## src/rtl/mc_ctrl_fsm_if.sv

```systemverilog
// Control/status bundle between the multi-cycle CPU control FSM (master)
// and the datapath (slave). Instruction fields and ALU/memory flags flow
// into the FSM; enables, selects and the ALU operation code flow out.
interface mc_ctrl_fsm_if #(
  parameter int ST_W = 4
);
  logic [5:0]      opcode;
  logic [5:0]      funct;
  logic            zero;
  logic            overflow;
  logic            mem_ready;
  logic            PCWrite;
  logic            PCWriteCond;
  logic            IorD;
  logic            MemRead;
  logic            MemWrite;
  logic            IRWrite;
  logic            RegWrite;
  logic [1:0]      RegDst;
  logic [1:0]      MemtoReg;
  logic [1:0]      ALUSrcA;
  logic [1:0]      ALUSrcB;
  logic            ext_zero;
  logic [1:0]      PCSource;
  logic [3:0]      ALU_operation;
  logic [ST_W-1:0] state;
  logic            illegal;

  modport master (
    input  opcode, funct, zero, overflow, mem_ready,
    output PCWrite, PCWriteCond, IorD, MemRead, MemWrite, IRWrite, RegWrite,
           RegDst, MemtoReg, ALUSrcA, ALUSrcB, ext_zero, PCSource,
           ALU_operation, state, illegal
  );

  modport slave (
    output opcode, funct, zero, overflow, mem_ready,
    input  PCWrite, PCWriteCond, IorD, MemRead, MemWrite, IRWrite, RegWrite,
           RegDst, MemtoReg, ALUSrcA, ALUSrcB, ext_zero, PCSource,
           ALU_operation, state, illegal
  );
endinterface

```

## src/rtl/mc_ctrl_fsm.sv

```systemverilog
// Main control FSM of the multi-cycle MIPS-subset CPU. Sequences fetch,
// decode, execute, memory and write-back; stalls on mem_ready in the memory
// states and suppresses write-back of add/sub/addi on signed overflow.
// Outputs are decoded from the state; while rst_n is low they are all 0.
module mc_ctrl_fsm #(
  parameter int ST_W     = 4,
  parameter bit WAIT_MEM = 1'b1
) (
  input  logic          clk,
  input  logic          rst_n,
  mc_ctrl_fsm_if.master bus
);

  localparam logic [ST_W-1:0] S_IF  = ST_W'(0);
  localparam logic [ST_W-1:0] S_ID  = ST_W'(1);
  localparam logic [ST_W-1:0] S_MA  = ST_W'(2);
  localparam logic [ST_W-1:0] S_MR  = ST_W'(3);
  localparam logic [ST_W-1:0] S_LWB = ST_W'(4);
  localparam logic [ST_W-1:0] S_MW  = ST_W'(5);
  localparam logic [ST_W-1:0] S_RX  = ST_W'(6);
  localparam logic [ST_W-1:0] S_RWB = ST_W'(7);
  localparam logic [ST_W-1:0] S_BR  = ST_W'(8);
  localparam logic [ST_W-1:0] S_J   = ST_W'(9);
  localparam logic [ST_W-1:0] S_IX  = ST_W'(10);
  localparam logic [ST_W-1:0] S_IWB = ST_W'(11);
  localparam logic [ST_W-1:0] S_JAL = ST_W'(12);
  localparam logic [ST_W-1:0] S_JR  = ST_W'(13);
  localparam logic [ST_W-1:0] S_ERR = ST_W'(14);

  localparam logic [5:0] OP_RTYPE = 6'b000000;
  localparam logic [5:0] OP_J     = 6'b000010;
  localparam logic [5:0] OP_JAL   = 6'b000011;
  localparam logic [5:0] OP_BEQ   = 6'b000100;
  localparam logic [5:0] OP_BNE   = 6'b000101;
  localparam logic [5:0] OP_ADDI  = 6'b001000;
  localparam logic [5:0] OP_SLTI  = 6'b001010;
  localparam logic [5:0] OP_ANDI  = 6'b001100;
  localparam logic [5:0] OP_ORI   = 6'b001101;
  localparam logic [5:0] OP_XORI  = 6'b001110;
  localparam logic [5:0] OP_LW    = 6'b100011;
  localparam logic [5:0] OP_SW    = 6'b101011;

  localparam logic [5:0] F_SLL = 6'b000000;
  localparam logic [5:0] F_SRL = 6'b000010;
  localparam logic [5:0] F_JR  = 6'b001000;
  localparam logic [5:0] F_ADD = 6'b100000;
  localparam logic [5:0] F_SUB = 6'b100010;
  localparam logic [5:0] F_AND = 6'b100100;
  localparam logic [5:0] F_OR  = 6'b100101;
  localparam logic [5:0] F_XOR = 6'b100110;
  localparam logic [5:0] F_NOR = 6'b100111;
  localparam logic [5:0] F_SLT = 6'b101010;

  localparam logic [3:0] ALU_AND = 4'b0000;
  localparam logic [3:0] ALU_OR  = 4'b0001;
  localparam logic [3:0] ALU_ADD = 4'b0010;
  localparam logic [3:0] ALU_XOR = 4'b0011;
  localparam logic [3:0] ALU_NOR = 4'b0100;
  localparam logic [3:0] ALU_SRL = 4'b0101;
  localparam logic [3:0] ALU_SUB = 4'b0110;
  localparam logic [3:0] ALU_SLT = 4'b0111;
  localparam logic [3:0] ALU_SLL = 4'b1000;

  logic [ST_W-1:0] r_state;
  logic [ST_W-1:0] w_state_next;
  logic            r_ovf;
  logic            r_illegal;
  logic [3:0]      r_alu_op;

  logic       w_rdy;
  logic       w_taken;
  logic [3:0] w_r_alu;
  logic       w_r_legal;
  logic       w_r_shift;
  logic       w_r_ovf_chk;
  logic [3:0] w_i_alu;
  logic       w_is_imm;
  logic       w_i_ext_zero;
  logic       w_i_ovf_chk;

  logic       w_pcw, w_pcwc, w_iord, w_mrd, w_mwr, w_irw, w_rw, w_extz;
  logic [1:0] w_regdst, w_memtoreg, w_srca, w_srcb, w_pcsrc;
  logic [3:0] w_alu;

  // With single-cycle memory every access completes immediately
  assign w_rdy   = WAIT_MEM ? bus.mem_ready : 1'b1;
  // Only beq/bne reach BR, so anything that is not bne branches on zero
  assign w_taken = (bus.opcode == OP_BNE) ? ~bus.zero : bus.zero;

  // Function-field decode of R-type ALU instructions (jr handled in dispatch)
  always_comb begin
    w_r_alu     = ALU_AND;
    w_r_legal   = 1'b1;
    w_r_shift   = 1'b0;
    w_r_ovf_chk = 1'b0;
    case (bus.funct)
      F_ADD: begin w_r_alu = ALU_ADD; w_r_ovf_chk = 1'b1; end
      F_SUB: begin w_r_alu = ALU_SUB; w_r_ovf_chk = 1'b1; end
      F_AND: w_r_alu = ALU_AND;
      F_OR:  w_r_alu = ALU_OR;
      F_XOR: w_r_alu = ALU_XOR;
      F_NOR: w_r_alu = ALU_NOR;
      F_SLT: w_r_alu = ALU_SLT;
      F_SRL: begin w_r_alu = ALU_SRL; w_r_shift = 1'b1; end
      F_SLL: begin w_r_alu = ALU_SLL; w_r_shift = 1'b1; end
      default: w_r_legal = 1'b0;
    endcase
  end

  // Opcode decode of immediate ALU instructions
  always_comb begin
    w_i_alu      = ALU_ADD;
    w_is_imm     = 1'b1;
    w_i_ext_zero = 1'b0;
    w_i_ovf_chk  = 1'b0;
    case (bus.opcode)
      OP_ADDI: w_i_ovf_chk = 1'b1;
      OP_ANDI: begin w_i_alu = ALU_AND; w_i_ext_zero = 1'b1; end
      OP_ORI:  begin w_i_alu = ALU_OR;  w_i_ext_zero = 1'b1; end
      OP_XORI: begin w_i_alu = ALU_XOR; w_i_ext_zero = 1'b1; end
      OP_SLTI: w_i_alu = ALU_SLT;
      default: w_is_imm = 1'b0;
    endcase
  end

  // Next-state logic, including the decode dispatch out of ID
  always_comb begin
    w_state_next = r_state;
    case (r_state)
      S_IF:  if (w_rdy) w_state_next = S_ID;
      S_ID: begin
        if (bus.opcode == OP_LW || bus.opcode == OP_SW) w_state_next = S_MA;
        else if (bus.opcode == OP_RTYPE) begin
          if (bus.funct == F_JR)  w_state_next = S_JR;
          else if (w_r_legal)     w_state_next = S_RX;
          else                    w_state_next = S_ERR;
        end
        else if (bus.opcode == OP_BEQ || bus.opcode == OP_BNE) w_state_next = S_BR;
        else if (bus.opcode == OP_J)   w_state_next = S_J;
        else if (bus.opcode == OP_JAL) w_state_next = S_JAL;
        else if (w_is_imm)             w_state_next = S_IX;
        else                           w_state_next = S_ERR;
      end
      S_MA:  w_state_next = (bus.opcode == OP_LW) ? S_MR : S_MW;
      S_MR:  if (w_rdy) w_state_next = S_LWB;
      S_MW:  if (w_rdy) w_state_next = S_IF;
      S_RX:  w_state_next = S_RWB;
      S_IX:  w_state_next = S_IWB;
      S_LWB, S_RWB, S_IWB, S_BR, S_J, S_JAL, S_JR: w_state_next = S_IF;
      S_ERR: w_state_next = S_ERR;
      default: w_state_next = S_ERR;
    endcase
  end

  // Per-state control word before reset gating
  always_comb begin
    w_pcw = 1'b0; w_pcwc = 1'b0; w_iord = 1'b0; w_mrd = 1'b0;
    w_mwr = 1'b0; w_irw = 1'b0; w_rw = 1'b0; w_extz = 1'b0;
    w_regdst = 2'd0; w_memtoreg = 2'd0; w_srca = 2'd0; w_srcb = 2'd0;
    w_pcsrc = 2'd0; w_alu = ALU_AND;
    case (r_state)
      S_IF: begin
        w_mrd = 1'b1; w_srcb = 2'd1; w_alu = ALU_ADD;
        w_irw = w_rdy; w_pcw = w_rdy;
      end
      S_ID:  begin w_srcb = 2'd3; w_alu = ALU_ADD; end
      S_MA:  begin w_srca = 2'd1; w_srcb = 2'd2; w_alu = ALU_ADD; end
      S_MR:  begin w_mrd = 1'b1; w_iord = 1'b1; end
      S_LWB: begin w_rw = 1'b1; w_memtoreg = 2'd1; end
      S_MW:  begin w_mwr = 1'b1; w_iord = 1'b1; end
      S_RX: begin
        w_srca = w_r_shift ? 2'd2 : 2'd1;
        w_alu  = w_r_alu;
      end
      S_RWB: begin
        w_regdst = 2'd1; w_alu = r_alu_op;
        w_rw = ~(w_r_ovf_chk & r_ovf);
      end
      S_BR: begin
        w_srca = 2'd1; w_alu = ALU_SUB; w_pcsrc = 2'd1; w_pcwc = w_taken;
      end
      S_J:   begin w_pcsrc = 2'd2; w_pcw = 1'b1; end
      S_JAL: begin
        w_pcsrc = 2'd2; w_pcw = 1'b1; w_rw = 1'b1;
        w_regdst = 2'd2; w_memtoreg = 2'd2;
      end
      S_JR:  begin w_pcsrc = 2'd3; w_pcw = 1'b1; end
      S_IX: begin
        w_srca = 2'd1; w_srcb = 2'd2; w_extz = w_i_ext_zero; w_alu = w_i_alu;
      end
      S_IWB: begin
        w_alu = r_alu_op;
        w_rw  = ~(w_i_ovf_chk & r_ovf);
      end
      default: ;
    endcase
  end

  // State, overflow/ALU-op capture at end of execute, sticky illegal flag
  always_ff @(posedge clk or negedge rst_n) begin
    if (!rst_n) begin
      r_state   <= S_IF;
      r_ovf     <= 1'b0;
      r_illegal <= 1'b0;
      r_alu_op  <= ALU_AND;
    end else begin
      r_state <= w_state_next;
      if (r_state == S_RX || r_state == S_IX) begin
        r_ovf    <= bus.overflow;
        r_alu_op <= w_alu;
      end
      if (w_state_next == S_ERR) r_illegal <= 1'b1;
    end
  end

  // Everything is held at 0 while reset is asserted, so no stray strobe
  // escapes during the asynchronous reset window
  assign bus.PCWrite       = rst_n & w_pcw;
  assign bus.PCWriteCond   = rst_n & w_pcwc;
  assign bus.IorD          = rst_n & w_iord;
  assign bus.MemRead       = rst_n & w_mrd;
  assign bus.MemWrite      = rst_n & w_mwr;
  assign bus.IRWrite       = rst_n & w_irw;
  assign bus.RegWrite      = rst_n & w_rw;
  assign bus.ext_zero      = rst_n & w_extz;
  assign bus.RegDst        = rst_n ? w_regdst   : 2'd0;
  assign bus.MemtoReg      = rst_n ? w_memtoreg : 2'd0;
  assign bus.ALUSrcA       = rst_n ? w_srca     : 2'd0;
  assign bus.ALUSrcB       = rst_n ? w_srcb     : 2'd0;
  assign bus.PCSource      = rst_n ? w_pcsrc    : 2'd0;
  assign bus.ALU_operation = rst_n ? w_alu      : 4'd0;
  assign bus.state         = r_state;
  assign bus.illegal       = r_illegal;

endmodule

```

## src/flat_wrapper.sv

```systemverilog
// flat-port wrapper written by rule: the top's interface ports become plain ports
module mc_ctrl_fsm_flat 
#(
  parameter int ST_W     = 4,
  parameter bit WAIT_MEM = 1'b1
)
  (clk, rst_n, bus_opcode, bus_funct, bus_zero, bus_overflow, bus_mem_ready, bus_PCWrite, bus_PCWriteCond, bus_IorD, bus_MemRead, bus_MemWrite, bus_IRWrite, bus_RegWrite, bus_RegDst, bus_MemtoReg, bus_ALUSrcA, bus_ALUSrcB, bus_ext_zero, bus_PCSource, bus_ALU_operation, bus_state, bus_illegal);
  mc_ctrl_fsm_if #(.ST_W(ST_W)) bus_i ();
  input  logic clk;
  input  logic rst_n;
  input wire logic [$bits(bus_i.opcode)-1:0] bus_opcode;
  input wire logic [$bits(bus_i.funct)-1:0] bus_funct;
  input wire logic [$bits(bus_i.zero)-1:0] bus_zero;
  input wire logic [$bits(bus_i.overflow)-1:0] bus_overflow;
  input wire logic [$bits(bus_i.mem_ready)-1:0] bus_mem_ready;
  output wire logic [$bits(bus_i.PCWrite)-1:0] bus_PCWrite;
  output wire logic [$bits(bus_i.PCWriteCond)-1:0] bus_PCWriteCond;
  output wire logic [$bits(bus_i.IorD)-1:0] bus_IorD;
  output wire logic [$bits(bus_i.MemRead)-1:0] bus_MemRead;
  output wire logic [$bits(bus_i.MemWrite)-1:0] bus_MemWrite;
  output wire logic [$bits(bus_i.IRWrite)-1:0] bus_IRWrite;
  output wire logic [$bits(bus_i.RegWrite)-1:0] bus_RegWrite;
  output wire logic [$bits(bus_i.RegDst)-1:0] bus_RegDst;
  output wire logic [$bits(bus_i.MemtoReg)-1:0] bus_MemtoReg;
  output wire logic [$bits(bus_i.ALUSrcA)-1:0] bus_ALUSrcA;
  output wire logic [$bits(bus_i.ALUSrcB)-1:0] bus_ALUSrcB;
  output wire logic [$bits(bus_i.ext_zero)-1:0] bus_ext_zero;
  output wire logic [$bits(bus_i.PCSource)-1:0] bus_PCSource;
  output wire logic [$bits(bus_i.ALU_operation)-1:0] bus_ALU_operation;
  output wire logic [$bits(bus_i.state)-1:0] bus_state;
  output wire logic [$bits(bus_i.illegal)-1:0] bus_illegal;
  assign bus_i.opcode = bus_opcode;
  assign bus_i.funct = bus_funct;
  assign bus_i.zero = bus_zero;
  assign bus_i.overflow = bus_overflow;
  assign bus_i.mem_ready = bus_mem_ready;
  assign bus_PCWrite = bus_i.PCWrite;
  assign bus_PCWriteCond = bus_i.PCWriteCond;
  assign bus_IorD = bus_i.IorD;
  assign bus_MemRead = bus_i.MemRead;
  assign bus_MemWrite = bus_i.MemWrite;
  assign bus_IRWrite = bus_i.IRWrite;
  assign bus_RegWrite = bus_i.RegWrite;
  assign bus_RegDst = bus_i.RegDst;
  assign bus_MemtoReg = bus_i.MemtoReg;
  assign bus_ALUSrcA = bus_i.ALUSrcA;
  assign bus_ALUSrcB = bus_i.ALUSrcB;
  assign bus_ext_zero = bus_i.ext_zero;
  assign bus_PCSource = bus_i.PCSource;
  assign bus_ALU_operation = bus_i.ALU_operation;
  assign bus_state = bus_i.state;
  assign bus_illegal = bus_i.illegal;
  mc_ctrl_fsm #(.ST_W(ST_W), .WAIT_MEM(WAIT_MEM)) u_core (.clk(clk), .rst_n(rst_n), .bus(bus_i));
endmodule
```

## config.mk

```make
export PLATFORM = ihp-sg13g2
export DESIGN_NAME = mc_ctrl_fsm_flat
export DESIGN_NICKNAME = d
export VERILOG_FILES = /design/src/rtl/mc_ctrl_fsm_if.sv /design/src/rtl/mc_ctrl_fsm.sv /design/src/flat_wrapper.sv
export SDC_FILE = /design/constraint.sdc
export NUM_CORES = 1
export LEC_CHECK = 0
export BUFFER_PORTS_ARGS = -buffer_cell sg13g2_buf_2
export CAP_MARGIN = 5
export CORE_AREA = 20 20 83 86
export CTS_CLUSTER_SIZE = 6
export DETAILED_ROUTE_END_ITERATION = 8
export DIE_AREA = 0 0 103 106
export GPL_TIMING_DRIVEN = 0
export HOLD_SLACK_MARGIN = 0.1
export PLACE_DENSITY_LB_ADDON = 0.08
export SKIP_CTS_REPAIR_TIMING = 1
export SLEW_MARGIN = 20
export SYNTH_ARGS = -nofsm -noshare
export SYNTH_HDL_FRONTEND = slang
export SYNTH_SLANG_ARGS = --single-unit
```

## constraint.sdc

```tcl
create_clock -name clk -period 2.3 [get_ports clk]
set_clock_uncertainty 0.15 [all_clocks]
set_input_delay 0.46 -clock clk [delete_from_list [all_inputs] [get_ports clk]]
set_output_delay 0.46 -clock clk [all_outputs]
set_load 0.01 [all_outputs]
```

==> results by group, run 1 <==
Status
  • Status: completed

Floorplan
  • Die area: around 11,000 um^2
  • Chip width: between 100 and 150 um
  • Die Y: 106 um
  • Top Ports: between 40 and 50
  • Row Count: 16
  • Num tapcells: 0
  • Initial Utilization: a little under three fifths
  • Core Area: between 3000 and 4000 um^2

Global routing
  • GR Overflow Total: 0
  • Initial antenna violation count: 0
  • Largest net degree at the start of global routing: 9
  • Number of global-route vias before repair: about 1,400
  • Gr usage total: 7.49%
  • First-pass GRT wire length: between 9 and 10 mm

Power
  • Static leakage: ~84 nW
  • Power per Cell Area: just under 400 nW/um^2
  • Max rail drop VDD: about 0.0028 V

Cells and area
  • Final Cell Area: 2610 um^2
  • Synth-to-Final Area Change: 22.5%
  • Most frequent cells in the layout: buf_2 (45), nand2_1 (26), nor2_1 (21)
  • Share of layout cells above drive strength 1: between 20% and 30%
  • Nets@finish: between 200 and 300
  • Post-Layout Cell Count: 236
  • Most common cell after layout, fill and taps aside: buf_2
  • Final core utilization: between 60% and 70%
  • Diode count: 0
  • Layout fillers: approximately 220

Worst setup path
  • CP Class: in -> out
  • Origin of the critical flop-to-flop path: u_core.bus.state[3]$_DFF_PN0_
  • Max stage delay on crit path: ~180 ps
  • Arr. time, crit path: between 1500 and 2000 ps
  • CP cell instances: buf_2 -> buf_2 -> buf_1 -> buf_1 -> nand2_1 -> nor3_1 -> buf_1 -> buf_2
  • Crit. Startpoint: rst_n
  • Flop2flop setup slack: just over 800 ps
  • Maximum fanout along the worst path: 8
  • R2R depth: 8
  • Critical Path Source Type: input pin
  • Critical-path top delay cell: buf_1
  • R2R Path End: u_core.bus.illegal$_DFFE_PN0P_
  • CP Capture Type: output port
  • Worst Path Required: between 1500 and 2000 ps

Routing
  • Total routed wirelength: 5.59 mm
  • Routed WL per cell: approximately 24 um
  • Initial DRC Count: 167
  • DR DRC count: 0
  • Vias: around 1,500
  • Detailed Routing Iterations Pass 1: 4
  • Vias per cell: 6.31
  • Routed Antenna Nets: 0

Clock network
  • Clock-pin slew on the worst setup and hold paths: ~60 ps
  • CTS Sinks: 10
  • CTS H-tree depth: 1
  • Longest Clk Path Bufs: 2
  • CTS root buffer: buf_2
  • Worst-skew pair later-pin latency: around 150 ps
  • CTS tree: built
  • Total CTS buffers: 3

Synth
  • Synthesized flop and latch total: 10
  • Ys flop type: dfrbpq_1
  • Register area share after synthesis: between 20% and 30%
  • Cell Area, Synth: between 2000 and 2500 um^2
  • Syn Area/Cell: ~12 um^2
  • Syn nets: between 150 and 200
  • Warnings from Yosys: 1
  • Cell variety after synth: 32
  • Synthesized instance count: roughly 180

Place
  • Final HPWL DP: 4.70 mm
  • GPL Wtd Cong: approximately 0.56
  • I/O Buffers: 40
  • Placed cell count: between 200 and 250
  • Placed cell area: 2580 um^2

STA
  • Final worst-path cycle share: between 90% and 100%
  • Worst slew pin tran: roughly 350 ps
  • Setup violators final: 0
  • Final Hold Fails: 0
  • Fin Setup TNS: 0 ps
  • Relative slew slack: around 86%
  • Max Clock Freq: 0.468 GHz
  • Unrepaired setup endpoints after global routing: no
  • Max-fanout violation count: 0
  • Final worst path period need: 2140 ps
  • Max Slew Vio Count: 0
  • Worst hold slack: 145 ps

Hold path
  • Hold Path Depth: 2
  • Worst hold start: u_core.r_alu_op[1]$_DFFE_PN0P_
  • Hold EP: u_core.r_alu_op[1]$_DFFE_PN0P_
  • Worst Hold Class: reg -> reg

Flow run
  • Max-cap violations: 0
cells in the mapped netlist (4+ instances only):
cell	number	area, um^2
nor3_1	11	99.8
a221oi_1	4	58.1
nand2b_1	5	45.4
nand3_1	7	63.5
o21ai_1	17	154
inv_1	11	59.9
or2_1	4	36.3
a22oi_1	4	43.4
dfrbpq_1	10	490
nand2_1	26	189
nor2_1	21	152
nor2b_1	4	36.3
a21oi_1	12	109
nand4_1	5	54.4
and2_1	4	36.3
cell type report:
class / instances / area (um^2) / share of cell area, %
Inverter: 11 / 59.9 / 2.30
Clock buffer: 3 / 27.2 / 1.04
Timing Repair Buffer: 52 / 452 / 17.3
Buffer: 10 / 145 / 5.57
Multi-Input combinational cell: 150 / 1430 / 55.0
Sequential cell: 10 / 490 / 18.8
critical path: cells and delay by family:
kind	cells	cell delay [ps]
buf+inv	6	720
simple gates	2	340
where the power goes:
| group | internal [mW] | switching (mW) | total (mW) |
|---|---|---|---|
| clock network | 0.0259 | 0.0333 | 0.0592 |
| logic | 0.245 | 0.320 | 0.565 |
| registers | 0.345 | 0.0443 | 0.389 |
metrics by stage:
step | setup slack [ps] | power [mW]
floorplan | 606 | 0.745
global placement | 337 | 0.921
detailed placement | 44.2 | 0.954
CTS | 45.6 | 1.01
global route | 34.5 | 1.09
finish | 164 | 1.01
worst max path at each step:
stage                                       to  slack [ps]  cells after the start
final                            bus_RegDst[1]         160                      8
after global routing             bus_RegDst[1]          30                      8
after CTS                        bus_RegDst[1]          50                      8
after detailed placement         bus_RegDst[1]          40                      8
after global placement    bus_ALU_operation[3]         340                      8
after floorplan           bus_ALU_operation[3]         610                      6
metal layers:
metal	up-vias	wire length, um	global-route usage (%)	share of wire (%)
Metal5	-	0	0	0
Metal4	0	418	0.322	7.5
Metal3	67	2650	11.5	47
Metal2	670	2520	19.4	45
Metal1	751	-	-	-
state kept, by name (all words and copies together) (netlist names):
signal and cells:
u_core.bus.illegal 1, u_core.r_alu_op 4, u_core.bus.state 4, u_core.r_ovf 1
cell families after synthesis:
| kind of cell | share of synthesized area, % |
|---|---|
| flops | 23.0 |
| mux | 1.71 |
| xor+xnor | 2.73 |
| compound gates | 18.9 |
| buf+inv | 9.63 |
| simple gates | 44.0 |
No activity file was read; power rests on OpenSTA's default activity.
==> run 2, diff against run 1 <==
--- a/config.mk
+++ b/config.mk
@@ -5,12 +5,13 @@
 export SDC_FILE = /design/constraint.sdc
 export NUM_CORES = 1
 export LEC_CHECK = 0
+export ABC_CLOCK_PERIOD_IN_PS = 2300
 export BUFFER_PORTS_ARGS = -buffer_cell sg13g2_buf_2
-export CAP_MARGIN = 5
-export CORE_AREA = 20 20 83 86
+export CAP_MARGIN = 20
+export CORE_AREA = 24 24 87 90
 export CTS_CLUSTER_SIZE = 6
 export DETAILED_ROUTE_END_ITERATION = 8
-export DIE_AREA = 0 0 103 106
+export DIE_AREA = 0 0 111 114
 export GPL_TIMING_DRIVEN = 0
 export HOLD_SLACK_MARGIN = 0.1
 export PLACE_DENSITY_LB_ADDON = 0.08
==> run 2 against run 1 <==
Effect of this change:
- sequential power about the same
- first-iteration DRC count decreased by 11%
- worst setup slack improved by 77 ps
- sequential cell count unchanged
- design area about the same
==> results by group, run 2 (same netlist as run 1, synthesis figures left out) <==
Routing
  • Vias per cell: 6.42 (+1.7%)
  • Initial DRC Count: 148 (-11%)
  • Detailed Routing Iterations Pass 1: 4 (unchanged)
  • DR DRC count: 0 (unchanged)
  • Vias: 1,514 (+1.7%)
  • Routed Antenna Nets: 0 (unchanged)
  • Routed WL per cell: 25.2 um (+6.4%)
  • Total routed wirelength: 5.95 mm (+6.4%)

Worst setup path
  • CP Class: reg -> out
  • Worst setup endpoint: bus_ALU_operation[0]
  • R2R Path End: u_core.bus.illegal$_DFFE_PN0P_
  • Maximum fanout along the worst path: 8 (unchanged)
  • Origin of the critical flop-to-flop path: u_core.bus.state[1]$_DFF_PN0_
  • Critical Path Source Type: flop
  • Arr. time, crit path: 1450 ps (-80 ps)
  • R2R depth: 8 (unchanged)
  • Crit. Startpoint: u_core.bus.state[1]$_DFF_PN0_
  • Worst Path Required: 1690 ps (about the same)
  • CP Capture Type: output port
  • Flop2flop setup slack: 830 ps (about the same)

STA
  • Worst hold slack: 138 ps (-6.69 ps)
  • Max Clock Freq: 0.486 GHz (+3.7%)
  • Max Slew Vio Count: 0 (unchanged)
  • Fin Setup TNS: 0 ps (unchanged)
  • Unrepaired setup endpoints after global routing: no
  • Max-fanout violation count: 0 (unchanged)
  • Relative slew slack: 86.3% (+0.087 points)
  • Final Hold Fails: 0 (unchanged)
  • Setup violators final: 0 (unchanged)
  • Final worst path period need: 2060 ps (-76.8 ps)
  • Worst slew pin tran: 345 ps (-2.19 ps)
  • Final worst-path cycle share: 89.5% (-3.3 points)

Clock network
  • CTS root buffer: buf_2
  • Total CTS buffers: 3 (unchanged)
  • CTS H-tree depth: 1 (unchanged)
  • Worst-skew pair later-pin latency: 150 ps (about the same)
  • CTS tree: built
  • CTS Sinks: 10 (unchanged)
  • Longest Clk Path Bufs: 2 (unchanged)
  • Clock-pin slew on the worst setup and hold paths: 50 ps (about the same)

Global routing
  • Gr usage total: 6.52% (-0.98 points)
  • Global Route Metal4 Usage: 0.0386% (-0.28 points)
  • First-pass GRT wire length: 9.30 mm (+1.1%)
  • Metal3 usage: 10.5% (-1.0 points)
  • Largest net degree at the start of global routing: 9 (unchanged)
  • Number of global-route vias before repair: 1,508 (+6.5%)
  • GR Overflow Total: 0 (unchanged)
  • Most used routing layer: Metal2
  • Metal2 GRT Util: 16.4% (-3.1 points)
  • Initial antenna violation count: 0 (unchanged)

Power
  • Static leakage: 84.5 nW (about the same)
  • Internal Dissipation: 616 uW (about the same)
  • Seq pwr share: 38.4% (about the same)
  • Total Power: 1.02 mW (+0.17%)
  • Power per Cell Area: 389 nW/um^2 (+0.10%)
  • Max rail drop VDD: 0.00317 V (+14%)
  • Sw Share: 39.3% (+0.10 points)
  • Combinational share of power: 55.7% (about the same)
  • Clock group share of total power: 5.9% (about the same)
  • Switch Pwr: 400 uW (+0.43%)

Place
  • GPL Wtd Cong: 0.530 (-5.9%)
  • Placed cell area: 2580 um^2 (unchanged)
  • Final HPWL DP: 4.99 mm (+6.2%)
  • I/O Buffers: 40 (unchanged)

Floorplan
  • Initial Utilization: 56.0% (-0.43 points)
  • Row Count: 16 (unchanged)
  • Core Area: 3800 um^2 (+0.77%)
  • Num tapcells: 0 (unchanged)
  • Top Ports: 44 (unchanged)
  • Die area: 12,700 um^2 (+16%)
  • Chip width: 111 um (+7.8%)
  • Die Y: 114 um (+7.5%)

Cells and area
  • Most common cell after layout, fill and taps aside: buf_2
  • Diode count: 0 (unchanged)
  • Final Cell Area: 2610 um^2 (about the same)
  • Most frequent cells in the layout: buf_2 (46), nand2_1 (26), nor2_1 (21)
  • Nets@finish: 255 (unchanged)
  • Synth-to-Final Area Change: 22.6% (about the same)
  • Share of layout cells above drive strength 1: 23.7% (+0.42 points)
  • Final core utilization: 68.6% (-0.48 points)

Flow run
  • Max-cap violations: 0 (unchanged)

Status
  • Status: completed

Hold path
  • Worst Hold Class: reg -> reg
run 2: cell types whose count changed in the layout (fill, tap and decap cells not counted):
| cell | delta |
|---|---|
| buf_1 | -1 |
| buf_2 | +1 |
run 2: worst min path at each step:
stage / from / cells after the start / slack (ps) / end
after floorplan: u_core.r_alu_op[1]$_DFFE_PN0P_ / 2 / 110 / u_core.r_alu_op[1]$_DFFE_PN0P_
after detailed placement: u_core.bus.illegal$_DFFE_PN0P_ / 1 / 130 / u_core.bus.illegal$_DFFE_PN0P_
final: u_core.bus.illegal$_DFFE_PN0P_ / 1 / 140 / u_core.bus.illegal$_DFFE_PN0P_
after CTS: u_core.bus.illegal$_DFFE_PN0P_ / 1 / 140 / u_core.bus.illegal$_DFFE_PN0P_
after global routing: u_core.bus.illegal$_DFFE_PN0P_ / 1 / 150 / u_core.bus.illegal$_DFFE_PN0P_
after global placement: u_core.bus.illegal$_DFFE_PN0P_ / 1 / 120 / u_core.bus.illegal$_DFFE_PN0P_
run 2: power by group through the flow:
stage | clock, mW | sequential [mW] | combinational (mW)
after floorplan | 0 | 0.388 | 0.357
after global placement | 0 | 0.392 | 0.531
after detailed placement | 0 | 0.395 | 0.561
after CTS | 0.0617 | 0.391 | 0.564
after global routing | 0.0686 | 0.398 | 0.625
final | 0.0599 | 0.390 | 0.566
run 2: routing by layer:
| metal | part of all wire (%) | wire [um] |
|---|---|---|
| Metal3 | 47 | 2790 |
| Metal5 | 0 | 0 |
| Metal2 | 49 | 2940 |
| Metal4 | 3.5 | 211 |
run 2: critical path: stages, from the launching register on:
cell and delay [ps]:
dfrbpq_1 200, buf_4 90, buf_1 160, nor2b_1 240, and4_1 240, nand2_1 110, nand4_1 70, and2_1 100
buf_2 80
run 2: layout make-up:
class	count	area [um^2]
clock buffer	3	27.2
sequential	10	490
multi-input combinational	150	1430
buffer	10	145
timing repair buffer	52	454
inverter	11	59.9
fill	219	1190
run 2: per-stage QoR:
stage               setup WS [ps]  cells
global route                 95.1    236
global placement              330    221
floorplan                     606    181
CTS                          92.5    236
detailed placement           97.5    233
finish                        241    236
==> run 3, diff against run 2 <==
--- a/config.mk
+++ b/config.mk
@@ -5,13 +5,14 @@
 export SDC_FILE = /design/constraint.sdc
 export NUM_CORES = 1
 export LEC_CHECK = 0
+export ABC_AREA = 1
 export ABC_CLOCK_PERIOD_IN_PS = 2300
 export BUFFER_PORTS_ARGS = -buffer_cell sg13g2_buf_2
 export CAP_MARGIN = 20
-export CORE_AREA = 24 24 87 90
+export CORE_MARGIN = 24
+export CORE_UTILIZATION = 30
 export CTS_CLUSTER_SIZE = 6
 export DETAILED_ROUTE_END_ITERATION = 8
-export DIE_AREA = 0 0 111 114
 export GPL_TIMING_DRIVEN = 0
 export HOLD_SLACK_MARGIN = 0.1
 export PLACE_DENSITY_LB_ADDON = 0.08
==> run 3 against run 2 <==
Effect of this change:
- non-clock buffer count fell by 15
- sequential power shrank 44%
- global-route usage is 1.9 points lower
- first-iteration DRC count down 52%
- power shrank 66%
- critical path depth increased by 2
- clock power up 46%
- sequential cell count unchanged
- combinational power decreased by 93%
- clock-buffer cell count unchanged
- design area decreased by 0.49%
- critical path type is now in -> out
- largest cell class unchanged
==> results by group, run 3 <==
Routing
  • Initial DRC Count: 71 (-52%)
  • DR DRC count: 0 (unchanged)
  • Detailed Routing Iterations Pass 1: 4 (unchanged)
  • Vias: 1,361 (-10%)
  • Vias per cell: 5.21 (-19%)
  • Routed Antenna Nets: 0 (unchanged)
  • Total routed wirelength: 5.95 mm (about the same)
  • Routed WL per cell: 22.8 um (-9.5%)

Clock network
  • Longest Clk Path Bufs: 2 (unchanged)
  • CTS H-tree depth: 1 (unchanged)
  • CTS Sinks: 10 (unchanged)
  • Worst-skew pair later-pin latency: 170 ps (+20 ps)
  • CTS root buffer: buf_4
  • Clock-pin slew on the worst setup and hold paths: 40 ps (about the same)
  • CTS tree: built
  • Total CTS buffers: 3 (unchanged)

STA
  • Relative slew slack: 89.7% (+3.4 points)
  • Fin Setup TNS: 0 ps (unchanged)
  • Max Clock Freq: 0.465 GHz (-4.3%)
  • Setup ws final: 149 ps (-91.8 ps)
  • Max Slew Vio Count: 0 (unchanged)
  • Final worst path period need: 2150 ps (+91.8 ps)
  • Final worst-path cycle share: 93.5% (+4.0 points)
  • Unrepaired setup endpoints after global routing: no
  • Final Hold Fails: 0 (unchanged)
  • Worst slew pin tran: 259 ps (-85.7 ps)
  • Setup violators final: 0 (unchanged)
  • Max-fanout violation count: 0 (unchanged)

Synth
  • Register area share after synthesis: 23.0% (-0.040 points)
  • Ys flop type: dfrbpq_1
  • Area share of the largest cell type after synthesis: 23.0% (-0.040 points)
  • Top cells by count, synth: nand2_1 (52), inv_1 (32), nor2_1 (29), nand3_1 (17), nor3_1 (11)
  • Cell Area, Synth: 2130 um^2 (+0.17%)
  • Warnings from Yosys: 1 (unchanged)
  • Synthesized flop and latch total: 10 (unchanged)
  • Count leader, synth: nand2_1
  • Syn Area/Cell: 10.1 um^2 (-14%)
  • Synth area leader: dfrbpq_1
  • Cell variety after synth: 25 (-22%)
  • Synthesized instance count: 212 (+17%)
  • Largest cells by area after synthesis: dfrbpq_1 (23%), nand2_1 (18%), nor2_1 (9.9%)
  • Syn nets: 229 (+16%)

Place
  • GPL Wtd Cong: 0.508 (-4.2%)
  • Place WS: -176 ps (-273 ps)
  • Final HPWL DP: 5.04 mm (+1.0%)
  • I/O Buffers: 43 (+7.5%)
  • Placed cell count: 259 (+11%)

Cells and area
  • Most frequent cells in the layout: nand2_1 (52), buf_2 (44), inv_1 (32)
  • Post-Layout Cell Count: 261 (+11%)
  • Sequential cell area: 490 um^2 (unchanged)
  • Share of layout cells above drive strength 1: 28.7% (+5.0 points)
  • Nets@finish: 280 (+9.8%)
  • Layout fillers: 483 (+120%)
  • Most common cell after layout, fill and taps aside: nand2_1
  • Final core utilization: 38.9% (-30 points)
  • Synth-to-Final Area Change: 21.8%
  • Diode count: 0 (unchanged)
  • Multi-input logic area: 1410 um^2 (-1.4%)

Worst setup path
  • CP Class: in -> out
  • Critical Path Source Type: input pin
  • Flop2flop setup slack: 960 ps (+130 ps)
  • Maximum fanout along the worst path: 8 (unchanged)
  • Origin of the critical flop-to-flop path: u_core.bus.state[1]$_DFF_PN0_
  • Worst Path Required: 1690 ps (about the same)
  • R2R Path End: u_core.r_alu_op[1]$_DFFE_PN0P_
  • CP Capture Type: output port
  • R2R depth: 7 (-1)
  • Arr. time, crit path: 1540 ps (+90 ps)

Hold path
  • Worst hold start: u_core.bus.illegal$_DFFE_PN0P_
  • Hold EP: u_core.bus.illegal$_DFFE_PN0P_
  • Hold Path Depth: 2 (+1)
  • Worst Hold Class: reg -> reg

Flow run
  • Max-cap violations: 0 (unchanged)

Global routing
  • Largest net degree at the start of global routing: 9 (unchanged)
  • First-pass GRT wire length: 9.15 mm (-1.6%)
  • GR Overflow Total: 0 (unchanged)
  • Initial antenna violation count: 0 (unchanged)
  • Gr usage total: 4.65% (-1.9 points)
  • Number of global-route vias before repair: 1,463 (-3.0%)

Floorplan
  • Top Ports: 44 (unchanged)
  • Core Area: 6670 um^2 (+75%)
  • Num tapcells: 0 (unchanged)
  • Initial Utilization: 32.0% (-24 points)
  • Chip width: 132 um (+19%)
  • Row Count: 21 (+5)
  • Die Y: 132 um (+16%)
  • Die area: 17,500 um^2 (+38%)

Power
  • Max rail drop VDD: 0.00176 V (-45%)
  • Static leakage: 257 nW (+200%)
  • Power per Cell Area: 133 nW/um^2 (-66%)
  • Total Power: 345 uW (-66%)

Status
  • Status: completed
-- run 3: changes by cell type after synthesis, sizes merged, moves of 4 or more --
cell,before,now
nand2,26,57
inv,11,38
nor2,21,39
o21ai,17,5
nand3,7,17
buf,10,1
nand4,5,0
or2,5,0
a221oi,4,0
-- run 3: logic make-up after synthesis --
group / after synthesis / share of synthesized area (%)
buffers and inverters: 39 / 10.7
AND/OR/NAND/NOR: 145 / 57.6
flip-flops: 10 / 23.0
AO/OA/AOI/OAI: 17 / 7.83
multiplexers: 1 / 0.851
-- run 3: how the worst max path moves through the flow --
stage	start	cells past startpoint	endpoint	slack, ps
detailed placement	rst_n	11	bus_PCWrite	-180
CTS	rst_n	11	bus_PCWrite	-180
global placement	rst_n	8	bus_PCWrite	140
floorplan	rst_n	6	bus_PCWrite	640
global route	rst_n	10	bus_PCWrite	30
finish	rst_n	10	bus_PCWrite	150
-- run 3: critical path, stage by stage --
cell,delay [ps]
buf_2,110
buf_4,150
inv_1,110
buf_2,160
nor2_1,130
inv_1,60
nor3_1,150
nor2_1,80
nand2b_1,40
buf_2,80
-- run 3: metal layers --
layer / global-route usage, % / vias up / routed length [um] / share of wire (%)
Metal1: - / 763 / - / -
Metal2: 12.1 / 594 / 3460 / 58
Metal3: 7.09 / 4 / 2470 / 41
Metal4: 0 / 0 / 18 / 0.30
Metal5: 0 / - / 0 / 0
-- run 3: power by group --
part | internal [mW] | switching (mW) | total (mW)
combinational | 0.0152 | 0.0251 | 0.0404
clock | 0.0479 | 0.0393 | 0.0874
sequential | 0.217 | 0.0000410 | 0.217
total | 0.280 | 0.0644 | 0.345
-- run 3: area by class of cell --
class | count | share of cell area (%)
plain buffers | 1 | 0.280
inverters | 38 | 8.53
repair buffers | 46 | 16.2
multi-input cells | 163 | 54.4
clock buffers | 3 | 1.68
flip-flops and latches | 10 | 18.9
-- run 3: through the flow --
stage | hold slack [ps] | cell area [um^2]
floorplan | 120 | 2130
global placement | 123 | 2520
detailed placement | 132 | 2550
CTS | 142 | 2590
global route | 178 | 2600
finish | 134 | 2600
